File: src/rtl/tile_solver_dispatcher.sv
// Purpose: shares one host packet stream and one result stream across NUM_SOLVERS solvers, round-robin both ways.
// Latency: input words pass through combinationally once a solver is selected (one select cycle per packet); results appear one cycle after a solver raises valid.
// Backpressure: in_ready follows the selected solver's ready; out_ready is routed to the locked solver only, all other lanes held off.
module tile_solver_dispatcher #(
    parameter int NUM_SOLVERS = 4,
    parameter int SEL_BITS    = 2
) (
    input  logic                      clock,
    input  logic                      reset,
    input  logic [31:0]               in_data,
    input  logic                      in_valid,
    output logic                      in_ready,
    input  logic                      in_end_of_stream,
    output logic [31:0]               out_addr,
    output logic [15:0]               out_data,
    output logic                      out_valid,
    input  logic                      out_ready,
    output logic [31:0]               slv_in_data,
    output logic [NUM_SOLVERS-1:0]    slv_in_valid,
    input  logic [NUM_SOLVERS-1:0]    slv_in_ready,
    output logic [NUM_SOLVERS-1:0]    slv_in_end_of_stream,
    input  logic [32*NUM_SOLVERS-1:0] slv_out_addr,
    input  logic [16*NUM_SOLVERS-1:0] slv_out_data,
    input  logic [NUM_SOLVERS-1:0]    slv_out_valid,
    output logic [NUM_SOLVERS-1:0]    slv_out_ready,
    output logic [NUM_SOLVERS-1:0]    busy,
    output logic [15:0]               dispatched_count,
    output logic [15:0]               completed_count
);

    typedef enum logic {IN_SELECT, IN_FORWARD} in_state_t;

    in_state_t               in_state, in_state_nxt;
    logic [SEL_BITS-1:0]     in_sel, in_sel_nxt, in_rr, in_rr_nxt;
    logic [SEL_BITS-1:0]     out_sel, out_sel_nxt, out_rr, out_rr_nxt;
    logic                    out_locked, out_locked_nxt;
    logic [NUM_SOLVERS-1:0]  busy_q, busy_nxt;
    logic [15:0]             disp_q, disp_nxt, comp_q, comp_nxt;

    logic                    idle_found, rslt_found;
    logic [SEL_BITS-1:0]     idle_idx, rslt_idx;

    // Solver index base+k, wrapped at NUM_SOLVERS (not at 2**SEL_BITS).
    function automatic logic [SEL_BITS-1:0] wrap_add(input logic [SEL_BITS-1:0] base, input int k);
        int s;
        s = int'(base) + k;
        if (s >= NUM_SOLVERS) s = s - NUM_SOLVERS;
        return SEL_BITS'(s);
    endfunction

    // Round-robin scans: first idle solver from in_rr, first pending result from out_rr.
    always_comb begin
        idle_found = 1'b0;
        idle_idx   = '0;
        rslt_found = 1'b0;
        rslt_idx   = '0;
        for (int k = 0; k < NUM_SOLVERS; k++) begin
            if (!idle_found && !busy_q[wrap_add(in_rr, k)]) begin
                idle_found = 1'b1;
                idle_idx   = wrap_add(in_rr, k);
            end
            if (!rslt_found && slv_out_valid[wrap_add(out_rr, k)]) begin
                rslt_found = 1'b1;
                rslt_idx   = wrap_add(out_rr, k);
            end
        end
    end

    // Next-state and lane steering for the input FSM and the output arbiter.
    always_comb begin
        in_state_nxt         = in_state;
        in_sel_nxt           = in_sel;
        in_rr_nxt            = in_rr;
        out_sel_nxt          = out_sel;
        out_rr_nxt           = out_rr;
        out_locked_nxt       = out_locked;
        busy_nxt             = busy_q;
        disp_nxt             = disp_q;
        comp_nxt             = comp_q;
        in_ready             = 1'b0;
        slv_in_data          = in_data;
        slv_in_valid         = '0;
        slv_in_end_of_stream = '0;
        out_addr             = '0;
        out_data             = '0;
        out_valid            = 1'b0;
        slv_out_ready        = '0;

        case (in_state)
            IN_SELECT: begin
                if (idle_found) begin
                    in_sel_nxt   = idle_idx;
                    in_state_nxt = IN_FORWARD;
                end
            end
            IN_FORWARD: begin
                in_ready                     = slv_in_ready[in_sel];
                slv_in_valid[in_sel]         = in_valid;
                slv_in_end_of_stream[in_sel] = in_end_of_stream & in_valid;
                if (in_valid && slv_in_ready[in_sel] && in_end_of_stream) begin
                    busy_nxt[in_sel] = 1'b1;
                    in_rr_nxt        = wrap_add(in_sel, 1);
                    disp_nxt         = disp_q + 16'd1;
                    in_state_nxt     = IN_SELECT;
                end
            end
            default: in_state_nxt = IN_SELECT;
        endcase

        if (out_locked) begin
            out_addr               = slv_out_addr[32*int'(out_sel) +: 32];
            out_data               = slv_out_data[16*int'(out_sel) +: 16];
            out_valid              = slv_out_valid[out_sel];
            slv_out_ready[out_sel] = out_ready;
            if (!slv_out_valid[out_sel]) begin
                // Solver withdrew its result: release without side effects.
                out_locked_nxt = 1'b0;
            end else if (out_ready) begin
                busy_nxt[out_sel] = 1'b0;
                comp_nxt          = comp_q + 16'd1;
                out_rr_nxt        = wrap_add(out_sel, 1);
                out_locked_nxt    = 1'b0;
            end
        end else if (rslt_found) begin
            out_sel_nxt    = rslt_idx;
            out_locked_nxt = 1'b1;
        end

        // Outputs are forced quiet while reset is held, even on the first reset cycle.
        if (reset) begin
            in_ready             = 1'b0;
            slv_in_data          = '0;
            slv_in_valid         = '0;
            slv_in_end_of_stream = '0;
            out_addr             = '0;
            out_data             = '0;
            out_valid            = 1'b0;
            slv_out_ready        = '0;
        end
    end

    assign busy             = reset ? '0 : busy_q;
    assign dispatched_count = reset ? '0 : disp_q;
    assign completed_count  = reset ? '0 : comp_q;

    // State registers with synchronous reset.
    always_ff @(posedge clock) begin
        if (reset) begin
            in_state   <= IN_SELECT;
            in_sel     <= '0;
            in_rr      <= '0;
            out_sel    <= '0;
            out_rr     <= '0;
            out_locked <= 1'b0;
            busy_q     <= '0;
            disp_q     <= '0;
            comp_q     <= '0;
        end else begin
            in_state   <= in_state_nxt;
            in_sel     <= in_sel_nxt;
            in_rr      <= in_rr_nxt;
            out_sel    <= out_sel_nxt;
            out_rr     <= out_rr_nxt;
            out_locked <= out_locked_nxt;
            busy_q     <= busy_nxt;
            disp_q     <= disp_nxt;
            comp_q     <= comp_nxt;
        end
    end

endmodule

File: config.mk
export PLATFORM = asap7
export DESIGN_NAME = tile_solver_dispatcher
export DESIGN_NICKNAME = d
export VERILOG_FILES = /design/src/rtl/tile_solver_dispatcher.sv
export SDC_FILE = /design/constraint.sdc
export NUM_CORES = 1
export LEC_CHECK = 0
export ABC_AREA = 1
export BUFFER_PORTS_ARGS = -buffer_cell BUFx4_ASAP7_75t_R
export CORE_MARGIN = 1
export CORE_UTILIZATION = 41
export CORNER = BC
export CTS_CLUSTER_DIAMETER = 40
export DETAILED_ROUTE_END_ITERATION = 7
export PLACE_DENSITY = 0.8
export SYNTH_ARGS = -nofsm -noshare
export SYNTH_HDL_FRONTEND = slang
export SYNTH_SLANG_ARGS = --single-unit
File: constraint.sdc
# times in ps, capacitances in fF
create_clock -name clock -period 170 [get_ports clock]
set_input_delay 17 -clock clock [delete_from_list [all_inputs] [get_ports clock]]
set_output_delay 17 -clock clock [all_outputs]
set_load 3 [all_outputs]
File: asap7_excerpts/config.mk
# Excerpt of asap7/config.mk
# The design's config.mk overrides what is set with ?=.
export DONT_USE_CELLS          = *x1p*_ASAP7* *xp*_ASAP7*
export DONT_USE_CELLS          += SDF* ICG*
export MIN_ROUTING_LAYER       ?= M2
export MIN_CLK_ROUTING_LAYER   ?= M4
export MAX_ROUTING_LAYER       ?= M7
File: asap7_excerpts/tech.lef
# Excerpt of asap7/lef/asap7_tech_1x_201209.lef
LAYER M2
  TYPE ROUTING ;
  DIRECTION HORIZONTAL ;
  WIDTH 0.018 ;
  PITCH 0.045 0.036 ;
END M2
LAYER M3
  TYPE ROUTING ;
  DIRECTION VERTICAL ;
  PITCH 0.036 ;
  WIDTH 0.018 ;
END M3
LAYER M4
  TYPE ROUTING ;
  DIRECTION HORIZONTAL ;
  PITCH 0.048 ;
  WIDTH 0.024 ;
END M4
LAYER M5
  TYPE ROUTING ;
  DIRECTION VERTICAL ;
  PITCH 0.048 ;
  WIDTH 0.024 ;
END M5
LAYER M6
  TYPE ROUTING ;
  DIRECTION HORIZONTAL ;
  PITCH 0.064 ;
  WIDTH 0.032 ;
END M6
LAYER M7
  TYPE ROUTING ;
  DIRECTION VERTICAL ;
  PITCH 0.064 ;
  WIDTH 0.032 ;
  TYPE ROUTING ;
  DIRECTION VERTICAL ;
END M7
# Excerpt of asap7/lef/asap7sc7p5t_28_R_1x_220121a.lef
SITE asap7sc7p5t
  CLASS CORE ;
  SIZE 0.054 BY 0.270 ;
END asap7sc7p5t
File: asap7_excerpts/setRC.tcl
# Excerpt of asap7/setRC.tcl
# kohm/um and fF/um, for estimates until the routed wires are extracted.
set_layer_rc -layer M2 -resistance 4.62311E-02 -capacitance 1.84542E-01
set_layer_rc -layer M3 -resistance 3.63251E-02 -capacitance 1.53955E-01
set_layer_rc -layer M4 -resistance 2.03083E-02 -capacitance 1.89434E-01
set_layer_rc -layer M5 -resistance 1.93005E-02 -capacitance 1.71593E-01
set_layer_rc -layer M6 -resistance 1.18619E-02 -capacitance 1.76146E-01
set_layer_rc -layer M7 -resistance 1.25311E-02 -capacitance 1.47030E-01
set_wire_rc -signal -resistance 3.23151E-02 -capacitance 1.73323E-01
set_wire_rc -clock -resistance 5.13971E-02 -capacitance 1.44549E-01
File: asap7_excerpts/cells.lib
/* Parts of the Liberty data used for synthesis and timing (excerpt, values as in the source).
   Cells: for some kinds of gate, the type with the most total area after synthesis (run 1). It also
   covers part of the worst setup path after synthesis (run 1). Delay tables are given for some arcs
   of that path. All files have the units and conditions of the first. Other cells, attributes and
   tables are omitted. */
/* asap7/lib/NLDM/asap7sc7p5t_AO_RVT_FF_nldm_211120.lib.gz */
library (asap7sc7p5t_AO_RVT_FF_nldm_211120) {
  delay_model : table_lookup;
  capacitive_load_unit (1,ff);
  leakage_power_unit : "1pW";
  time_unit : "1ps";
  voltage_unit : "1V";
  nom_temperature : 0;
  nom_voltage : 0.77;
  operating_conditions (PVT_0P77V_0C) {
    process : 1;
    temperature : 0;
    voltage : 0.77;
  }
  cell (AO22x1_ASAP7_75t_R) {
    area : 0.13122;
    leakage_power () {
      value : 71.8776;
    }
    pin (Y) {
      direction : output;
      function : "(A1 * A2) + (B1 * B2)";
    }
    pin (A1) {
      direction : input;
      capacitance : 0.415121;
    }
    pin (A2) {
      direction : input;
      capacitance : 0.451093;
    }
    pin (B1) {
      direction : input;
      capacitance : 0.439486;
    }
    pin (B2) {
      direction : input;
      capacitance : 0.466129;
    }
  }
}
/* asap7/lib/NLDM/asap7sc7p5t_OA_RVT_FF_nldm_211120.lib.gz */
library (asap7sc7p5t_OA_RVT_FF_nldm_211120) {
  cell (OA21x2_ASAP7_75t_R) {
    area : 0.10206;
    leakage_power () {
      value : 118.393;
    }
    pin (Y) {
      direction : output;
      function : "(A1 * B) + (A2 * B)";
    }
    pin (A1) {
      direction : input;
      capacitance : 0.618357;
    }
    pin (A2) {
      direction : input;
      capacitance : 0.64849;
    }
    pin (B) {
      direction : input;
      capacitance : 0.636321;
    }
  }
}
/* asap7/lib/NLDM/asap7sc7p5t_SIMPLE_RVT_FF_nldm_211120.lib.gz */
library (asap7sc7p5t_SIMPLE_RVT_FF_nldm_250407) {
  lu_table_template (delay_template_7x7) {
    variable_1 : input_net_transition;
    variable_2 : total_output_net_capacitance;
  }
  cell (NAND2x1_ASAP7_75t_R) {
    area : 0.08748;
    cell_leakage_power : 73.0228;
    leakage_power () {
      value : 73.0228;
    }
    pin (Y) {
      direction : output;
      function : "(!A) + (!B)";
      timing () {
        related_pin : "B";
        timing_sense : negative_unate;
        timing_type : combinational;
        cell_rise (delay_template_7x7) {
          index_1 ("5, 10, 20, 40, 80, 160, 320");
          index_2 ("0.72, 1.44, 2.88, 5.76, 11.52, 23.04, 46.08");
          values ( \
            "6.22961, 8.31209, 12.2772, 19.9626, 35.14, 65.3641, 125.764", \
            "7.80387, 9.91639, 13.8902, 21.6295, 36.8554, 67.1283, 127.512", \
            "10.0462, 12.84, 17.2648, 25.0184, 40.2995, 70.6058, 131.058", \
            "13.3297, 16.99, 22.7989, 31.8865, 47.2529, 77.6117, 138.115", \
            "18.2496, 23.0692, 30.6842, 42.7136, 61.0688, 91.7357, 152.261", \
            "25.8527, 32.0535, 42.1948, 58.0262, 82.2779, 119.461, 180.477", \
            "38.1517, 46.3585, 59.5284, 80.5217, 112.785, 161.697, 236.168" \
          );
        }
      }
    }
    pin (A) {
      direction : input;
      capacitance : 1.07898;
    }
    pin (B) {
      direction : input;
      capacitance : 1.08055;
    }
  }
  cell (NOR2x1_ASAP7_75t_R) {
    area : 0.08748;
    cell_leakage_power : 45.8729;
    leakage_power () {
      value : 45.8729;
    }
    pin (Y) {
      direction : output;
      function : "(!A * !B)";
      timing () {
        related_pin : "A";
        timing_sense : negative_unate;
        timing_type : combinational;
        cell_fall (delay_template_7x7) {
          index_1 ("5, 10, 20, 40, 80, 160, 320");
          index_2 ("0.72, 1.44, 2.88, 5.76, 11.52, 23.04, 46.08");
          values ( \
            "6.96654, 8.75091, 12.1944, 18.948, 32.341, 59.0431, 112.399", \
            "8.47459, 10.2766, 13.7406, 20.5226, 33.9263, 60.629, 113.963", \
            "10.7685, 13.0528, 16.8839, 23.7075, 37.1277, 63.8568, 117.242", \
            "13.8616, 16.8677, 21.8466, 29.9675, 43.6113, 70.3589, 123.718", \
            "18.0619, 21.9238, 28.4973, 39.1519, 55.9191, 83.3349, 136.721", \
            "23.8376, 28.8276, 37.3514, 51.4132, 73.4674, 107.691, 162.808", \
            "31.9482, 38.4618, 49.5851, 67.7862, 96.8577, 141.957, 211.3" \
          );
        }
      }
    }
    pin (A) {
      direction : input;
      capacitance : 1.08944;
    }
    pin (B) {
      direction : input;
      capacitance : 1.10419;
    }
  }
}
/* asap7/lib/NLDM/asap7sc7p5t_SEQ_RVT_FF_nldm_220123.lib */
library (asap7sc7p5t_SEQ_RVT_FF_nldm_220123) {
  cell (DFFHQNx1_ASAP7_75t_R) {
    area : 0.2916;
    leakage_power () {
      value : 150.698;
    }
    pin (QN) {
      direction : output;
      function : "IQN";
    }
    pin (CLK) {
      direction : input;
      capacitance : 0.52201;
    }
    pin (D) {
      direction : input;
      capacitance : 0.62135;
    }
    ff (IQN,IQNN) {
      clocked_on : "CLK";
      next_state : "!D";
    }
  }
}
# Use of the excerpt's cells after synthesis (run 1)
[synth_cells_by_type] lib_cell="DFFHQNx1" n=46 area_um2=13.414
[synth_cells_by_type] lib_cell="AO22x1" n=97 area_um2=12.728
[synth_cells_by_type] lib_cell="NOR2x1" n=95 area_um2=8.311
[synth_cells_by_type] lib_cell="OA21x2" n=62 area_um2=6.328
[synth_cells_by_type] lib_cell="NAND2x1" n=51 area_um2=4.461
[synth_cells_by_type] lib_cell="types not in the excerpt (26)" n=291 area_um2=27.425
[synth_cells_by_type] lib_cell="all cells" n=642 area_um2=72.667

# Worst setup path after synthesis (run 1), arc by arc
# OpenSTA, ideal clock, no wires.
[synth_launch] path_kind="reg2reg" launch_clock_arrival_ps=0.0
[synth_arcs] lib_cell="DFFHQNx1" pins="CLK to QN" edge_in_out="rise to rise" input_transition_ps=0.0 output_load_fF=4.24 arc_delay_ps=45.3 t_out_ps=45.3
[synth_arcs] lib_cell="NOR2x1" pins="A to Y" edge_in_out="rise to fall" input_transition_ps=33.5 output_load_fF=1.65 arc_delay_ps=16.3 t_out_ps=61.6
[synth_arcs] lib_cell="NAND2x1" pins="A to Y" edge_in_out="fall to rise" input_transition_ps=18.2 output_load_fF=2.23 arc_delay_ps=16.3 t_out_ps=77.9
[synth_arcs] lib_cell="NOR2x2" pins="B to Y" edge_in_out="rise to fall" input_transition_ps=20.3 output_load_fF=4.54 arc_delay_ps=14.0 t_out_ps=91.9
[synth_arcs] lib_cell="NAND2x1" pins="B to Y" edge_in_out="fall to rise" input_transition_ps=18.5 output_load_fF=2.42 arc_delay_ps=15.4 t_out_ps=107.3
[synth_arcs] lib_cell="INVx2" pins="A to Y" edge_in_out="rise to fall" input_transition_ps=20.4 output_load_fF=3.37 arc_delay_ps=10.6 t_out_ps=117.9
[synth_arcs] lib_cell="NAND2x2" pins="A to Y" edge_in_out="fall to rise" input_transition_ps=13.0 output_load_fF=4.56 arc_delay_ps=14.7 t_out_ps=132.6
[synth_arcs] lib_cell="NOR2x2" pins="B to Y" edge_in_out="rise to fall" input_transition_ps=19.7 output_load_fF=4.35 arc_delay_ps=13.6 t_out_ps=146.2
[synth_arcs] lib_cell="NAND2x1" pins="B to Y" edge_in_out="fall to rise" input_transition_ps=18.6 output_load_fF=0.65 arc_delay_ps=9.5 t_out_ps=155.7
[synth_arcs] lib_cell="AND3x2" pins="A to Y" edge_in_out="rise to rise" input_transition_ps=10.5 output_load_fF=0.62 arc_delay_ps=19.5 t_out_ps=175.3
[synth_path_end] t_arrival_ps=175.3 required_time_ps=154.8 path_slack_ps=-20.5

==> flow_summary.json, run 1 <==
{
  "status": "complete, but fails checks",
  "violations": "setup timing",
  "clk_latency_ps": 44,
  "drt-initial-drc-count": 95,
  "worst_setup_path_end_kind": "output pin",
  "grt_max_degree": 48,
  "slowest_delay_ps": 46,
  "fin_crit_sh_pct": 133,
  "clk_path_buf_depth": 2,
  "firstDrtPassIters": 3,
  "synthTopCellsByCount": "AO22x1 (97), NOR2x1 (95), OA21x2 (62)",
  "setup_tns_ps": -3442,
  "reg2reg_from": "out_sel[0]$_SDFFE_PP0P_",
  "setup_viol_count_final": 103,
  "die_w_um": 15.3,
  "first_global_vias": 7636,
  "fin_crit_ps": 226,
  "die_area_sq_um": 234,
  "syn_area_sq_um": 72.7,
  "worst_slack_ps": -56.0,
  "final_util_pct": 73.1,
  "cts-htree-levels": 2,
  "fin_nets": 1344,
  "cts_buffers": 5,
  "grtUsageTotal_pct": 13.5,
  "vias": 7972,
  "hp-start": "reset",
  "synth_seq_cells": 46,
  "fin_area_sq_um": 129,
  "m3_length_um": 1190,
  "worstSetupPathType": "flip-flop to output pin",
  "synth_top_cell_area_share_pct": 18.5,
  "async_flop_share_pct": 0,
  "post_drt_wl_per_cell_um": 2.26,
  "drtAntennaViolNets": 0,
  "total_power_w": 0.00180,
  "seq_area_frac_synth_pct": 18.5,
  "cts_tree": "done",
  "dieHeight_um": 15.3,
  "dr_wl_m4_um": 487,
  "ys_types": 31,
  "drt_wl_total_um": 2720,
  "portBuffers": 366,
  "leakage_nw": 95.8,
  "place_congestion": 0.606,
  "synth_top_area_cell": "DFFHQNx1",
  "worst-path-max-fanout": 8,
  "wl_m2_um": 841,
  "post_dp_cell_area_sq_um": 119,
  "tightest_slew_ps": 73.2,
  "worstSetupStartpoint": "out_sel[0]$_SDFFE_PP0P_",
  "drc": 0,
  "ys.flop_type": "DFFHQNx1",
  "syn_inst": 642,
  "synth_most_common_cell": "AO22x1",
  "worstPathArrival_ps": 209,
  "clockRootBuffer": "BUFx4",
  "irDropWorstVdd_mv": 5.86,
  "n_antenna_cell": 0,
  "clock_sinks": 46,
  "finClkSkew_ps": 3.44,
  "synth.area.top_cells": "DFFHQNx1 (18%), AO22x1 (18%), NOR2x1 (11%)",
  "cp.required_ps": 153,
  "layout-area-overhead-vs-synth_pct": 76.9,
  "startpoint_type": "flip-flop",
  "syn_area_per_cell_sq_um": 0.113,
  "drv_cap": 0,
  "worst_path_max_delay_cell": "DFFHQNx1",
  "hpwlAfterDp_um": 2220,
  "rows": 49,
  "crit_family": "buffers and inverters",
  "grt.overflow.total": 0,
  "drive_gt1_share_pct": 63.7,
  "core-area_sq_um": 176,
  "rsz0062_at_grt": "true",
  "post-place-ws_ps": -21.6,
  "path_clk_slew_ps": 21,
  "post_drt_via_cell_ratio": 6.61,
  "p_per_area_nw_per_um2": 14000,
  "initial_core_util_pct": 41.3,
  "path_cells": "BUFx3 -> AND2x4 -> BUFx6f -> AO22x1 -> OA21x2 -> BUFx4",
  "grt_pass1_wl_um": 3990,
  "synth_warnings": 1,
  "max_freq_ghz": 4.42,
  "hold_violations": 0,
  "critPathBufInv": 3,
  "hold_class": "primary input to flip-flop",
  "syn_nets": 879,
  "ios": 367,
  "drv_slew": 0,
  "slew-limit-headroom_pct": 77.1
}
-- worst min-delay path, delay by kind of cell --
kind,cells,cell delay (ps)
buffers and inverters,2,39
AO/OA/AOI/OAI,1,9
-- stage by stage --
step / instances / hold WS [ps]
6_report: 1206 / 12.1
5_1_grt: 1206 / 11.0
4_1_cts: 1198 / 0.602
3_5_place_dp: 1161 / 41.8
3_3_place_gp: 1161 / 42.2
2_1_floorplan: 642 / 26.0
-- layer usage --
layer	part of all wire, %	global-route usage [%]
M2	31	26.7
M6	0	0
M7	0	0
M4	18	7.82
M5	7.4	6.09
M3	44	26.0
-- state kept, by name (all words and copies together), names as in the netlist --
signal / cells
busy_q: 4
in_sel: 2
comp_q: 16
out_sel: 2
in_state: 1
out_locked: 1
in_rr: 2
disp_q: 16
out_rr: 2
-- repair_timing --
item | 4_1_cts | 5_1_grt
gates cloned | 5 | 2
pin swaps | 30 | 25
setup buffers | 24 | 8
hold endpoints to repair | 0 | 1
resized for setup | 108 | 60
endpoints found under the setup margin | 102 | 106
hold buffers | 0 | 1
-- cells by family after synthesis --
kind of cell | after synthesis | share of synthesized area, %
and+or+nand+nor | 253 | 33.0
AOI/OAI and AO/OA | 237 | 38.7
DFF | 46 | 18.5
xor gates and xnor gates | 4 | 0.903
buffers and inverters | 102 | 8.91
-- where the power goes --
group | leakage (nW) | switching, W | internal, W | total [W]
combinational | 87.4 | 0.000451 | 0.000651 | 0.00110
sequential | 7.72 | 0.0000118 | 0.000421 | 0.000433
clock | 0.734 | 0.000142 | 0.000123 | 0.000265
total | 95.8 | 0.000604 | 0.00119 | 0.00180
-- final cells by class --
cell class / count / area [sq um]
Tap cell: 98 / 2.86
Fill cell: 895 / 47.2
Timing Repair Buffer: 505 / 53.6
Clock buffer: 7 / 0.816
Inverter: 55 / 2.78
Sequential cell: 46 / 13.5
Clock inverter: 1 / 0.102
Multi-Input combinational cell: 494 / 54.9
-- worst paths after layout --
path	endpoint	cells after the start	slack [ps]
max reg2reg	comp_q[10]$_SDFFE_PP0P_	10	-33
min	disp_q[14]$_SDFFE_PP0P_	3	12
max	out_data[0]	6	-56
min reg2reg	disp_q[15]$_SDFFE_PP0P_	2	42
-- cells in the final DEF, fill, tap and decap left out, types with 13 or more instances in the layout --
cell	instances
INVx1	39
OAI21x1	22
AND2x2	39
AO22x1	79
BUFx3	97
NAND2x1	43
AO22x2	18
DFFHQNx1	42
AOI21x1	35
OA21x2	62
BUFx6f	58
NOR2x1	86
AND3x1	18
AO21x1	15
BUFx4	336
NAND2x2	13
NOR2x2	16
No activity file was read; power rests on OpenSTA's default activity.
==> run 2: changes to the inputs <==
--- a/config.mk
+++ b/config.mk
@@ -13,6 +13,7 @@
 export CTS_CLUSTER_DIAMETER = 40
 export DETAILED_ROUTE_END_ITERATION = 7
 export PLACE_DENSITY = 0.8
+export RECOVER_POWER = 25
 export SYNTH_ARGS = -nofsm -noshare
 export SYNTH_HDL_FRONTEND = slang
 export SYNTH_SLANG_ARGS = --single-unit
==> flow_summary.json, run 2 (synthesized netlist as in run 1, its figures left out) <==
{
  "fin_crit_sh_pct": 133,
  "fin_area_sq_um": 128,
  "p_per_area_nw_per_um2": 14000,
  "path_clk_slew_ps": 21,
  "drc": 0,
  "finClkSkew_ps": 3.42,
  "setup_viol_count_final": 116,
  "netSwitchingFraction_pct": 33.6,
  "initial_core_util_pct": 41.3,
  "fin_crit_ps": 226,
  "vias": 7967,
  "rows": 49,
  "grt_pass1_wl_um": 3990,
  "portBuffers": 366,
  "cp_num_cells": 6,
  "max_freq_ghz": 4.42,
  "first_global_vias": 7636,
  "reg.largest.list": "comp_q x16, disp_q x16, busy_q x4",
  "combPwrFrac_pct": 61.2,
  "worst_slack_ps": -56.0,
  "grt.overflow.total": 0,
  "whs_path_depth": 3,
  "cts_buffers": 5,
  "reg2reg_depth": 10,
  "drt_wl_total_um": 2720,
  "die_w_um": 15.3,
  "ios": 367,
  "drt-initial-drc-count": 94,
  "post_drt_via_cell_ratio": 6.61,
  "hold_class": "primary input to flip-flop",
  "setup_tns_ps": -3458,
  "worst-path-max-fanout": 8,
  "leakage_nw": 95.7,
  "rsz0062_at_grt": "true",
  "worst_setup_path_end_kind": "output pin",
  "cts_tree": "done",
  "critPathBufInv": 3,
  "final_common_cell": "BUFx4",
  "clock_sinks": 46,
  "clk_latency_ps": 44,
  "fin_nets": 1344,
  "m3_length_um": 1190,
  "irDropWorstVdd_mv": 5.86,
  "place_congestion": 0.606,
  "p_int_w": 0.00119,
  "core-area_sq_um": 176,
  "crit_family": "buffers and inverters",
  "drtAntennaViolNets": 0,
  "hold_violations": 0,
  "clk_path_buf_depth": 2,
  "die_area_sq_um": 234,
  "layout-area-overhead-vs-synth_pct": 76.8,
  "hpwlAfterDp_um": 2220,
  "slowest_delay_ps": 46,
  "worstPathArrival_ps": 209,
  "wl_m2_um": 840,
  "drive_gt1_share_pct": 63.7,
  "switchingPower_w": 0.000604,
  "grtUsageTotal_pct": 13.5,
  "clkPwrFrac_pct": 14.7,
  "worst_path_max_delay_cell": "DFFHQNx1",
  "path_cells": "BUFx3 -> AND2x4 -> BUFx6f -> AO22x1 -> OA21x2 -> BUFx4",
  "drv_slew": 0,
  "clockRootBuffer": "BUFx4",
  "status": "complete, but fails checks",
  "violations": "setup timing",
  "slew-limit-headroom_pct": 68.5,
  "dieHeight_um": 15.3,
  "firstDrtPassIters": 3,
  "tightest_slew_ps": 101,
  "drv_cap": 0,
  "grt_max_degree": 48,
  "startpoint_type": "flip-flop",
  "dr_wl_m4_um": 489,
  "n_antenna_cell": 0,
  "cp.required_ps": 153,
  "final_cell_mix": "BUFx4 (336), BUFx3 (97), NOR2x1 (86)",
  "total_power_w": 0.00180,
  "cts-htree-levels": 2,
  "post_drt_wl_per_cell_um": 2.26,
  "p_seq_share_pct": 24.1,
  "worstSetupPathType": "flip-flop to output pin",
  "post_dp_cell_area_sq_um": 119
}
[run 2: stage by stage]
step | util [%] | worst slack, ps | hold slack [ps] | std cells
6_report | 73.1 | -56.0 | 11.7 | 1206
5_1_grt | 73.1 | -59.6 | 11.0 | 1206
4_1_cts | 71.8 | -51.7 | 0.602 | 1198
3_5_place_dp | 67.9 | -21.6 | 41.8 | 1161
3_3_place_gp | 67.9 | -19.2 | 42.2 | 1161
2_1_floorplan | - | -14.3 | 26.0 | 642
[run 2: per-layer routing]
layer / up-vias / share of wire [%] / track usage [%]
M7: - / 0 / 0
M6: 0 / 0 / 0
M5: 2 / 7.4 / 6.09
M4: 170 / 18 / 7.82
M3: 646 / 44 / 26.0
M2: 4013 / 31 / 26.7
M1: 3136 / - / -
[run 2: power groups by stage]
stage / registers [W] / logic (W) / clock network (W)
final: 0.000433 / 0.00110 / 0.000265
after global routing: 0.000434 / 0.00113 / 0.000280
after CTS: 0.000433 / 0.00106 / 0.000267
after detailed placement: 0.000449 / 0.000946 / 0
after global placement: 0.000449 / 0.000941 / 0
after floorplan: 0.000449 / 0.000534 / 0
[run 2: repair_timing]
action,4_1_cts,5_1_grt
pin swaps,30,25
hold buffers,0,1
gates resized for setup,108,60
setup buffers,24,8
endpoints found under the setup margin,102,106
hold endpoints to repair,0,1
cloned,5,2
[run 2: worst min-delay path: cells and delay by family]
kind / cells / cell delay [ps]
buf+inv: 2 / 39
compound gates: 1 / 9
[run 2: path summary, 6_finish.rpt]
kind,start,end,slack (ps)
setup / recovery,out_sel[0]$_SDFFE_PP0P_,out_data[0],-56
hold / removal,reset,disp_q[14]$_SDFFE_PP0P_,12
setup reg to reg,out_sel[0]$_SDFFE_PP0P_,comp_q[10]$_SDFFE_PP0P_,-33
hold reg to reg,disp_q[15]$_SDFFE_PP0P_,disp_q[15]$_SDFFE_PP0P_,42
[run 2: cell type report]
type,count,area [sq um]
multi-input combinational,494,54.9
fill,897,47.3
tap,98,2.86
inverter,55,2.78
timing repair buffer,505,53.5
clock inverter,1,0.102
clock buffer,7,0.816
sequential,46,13.5
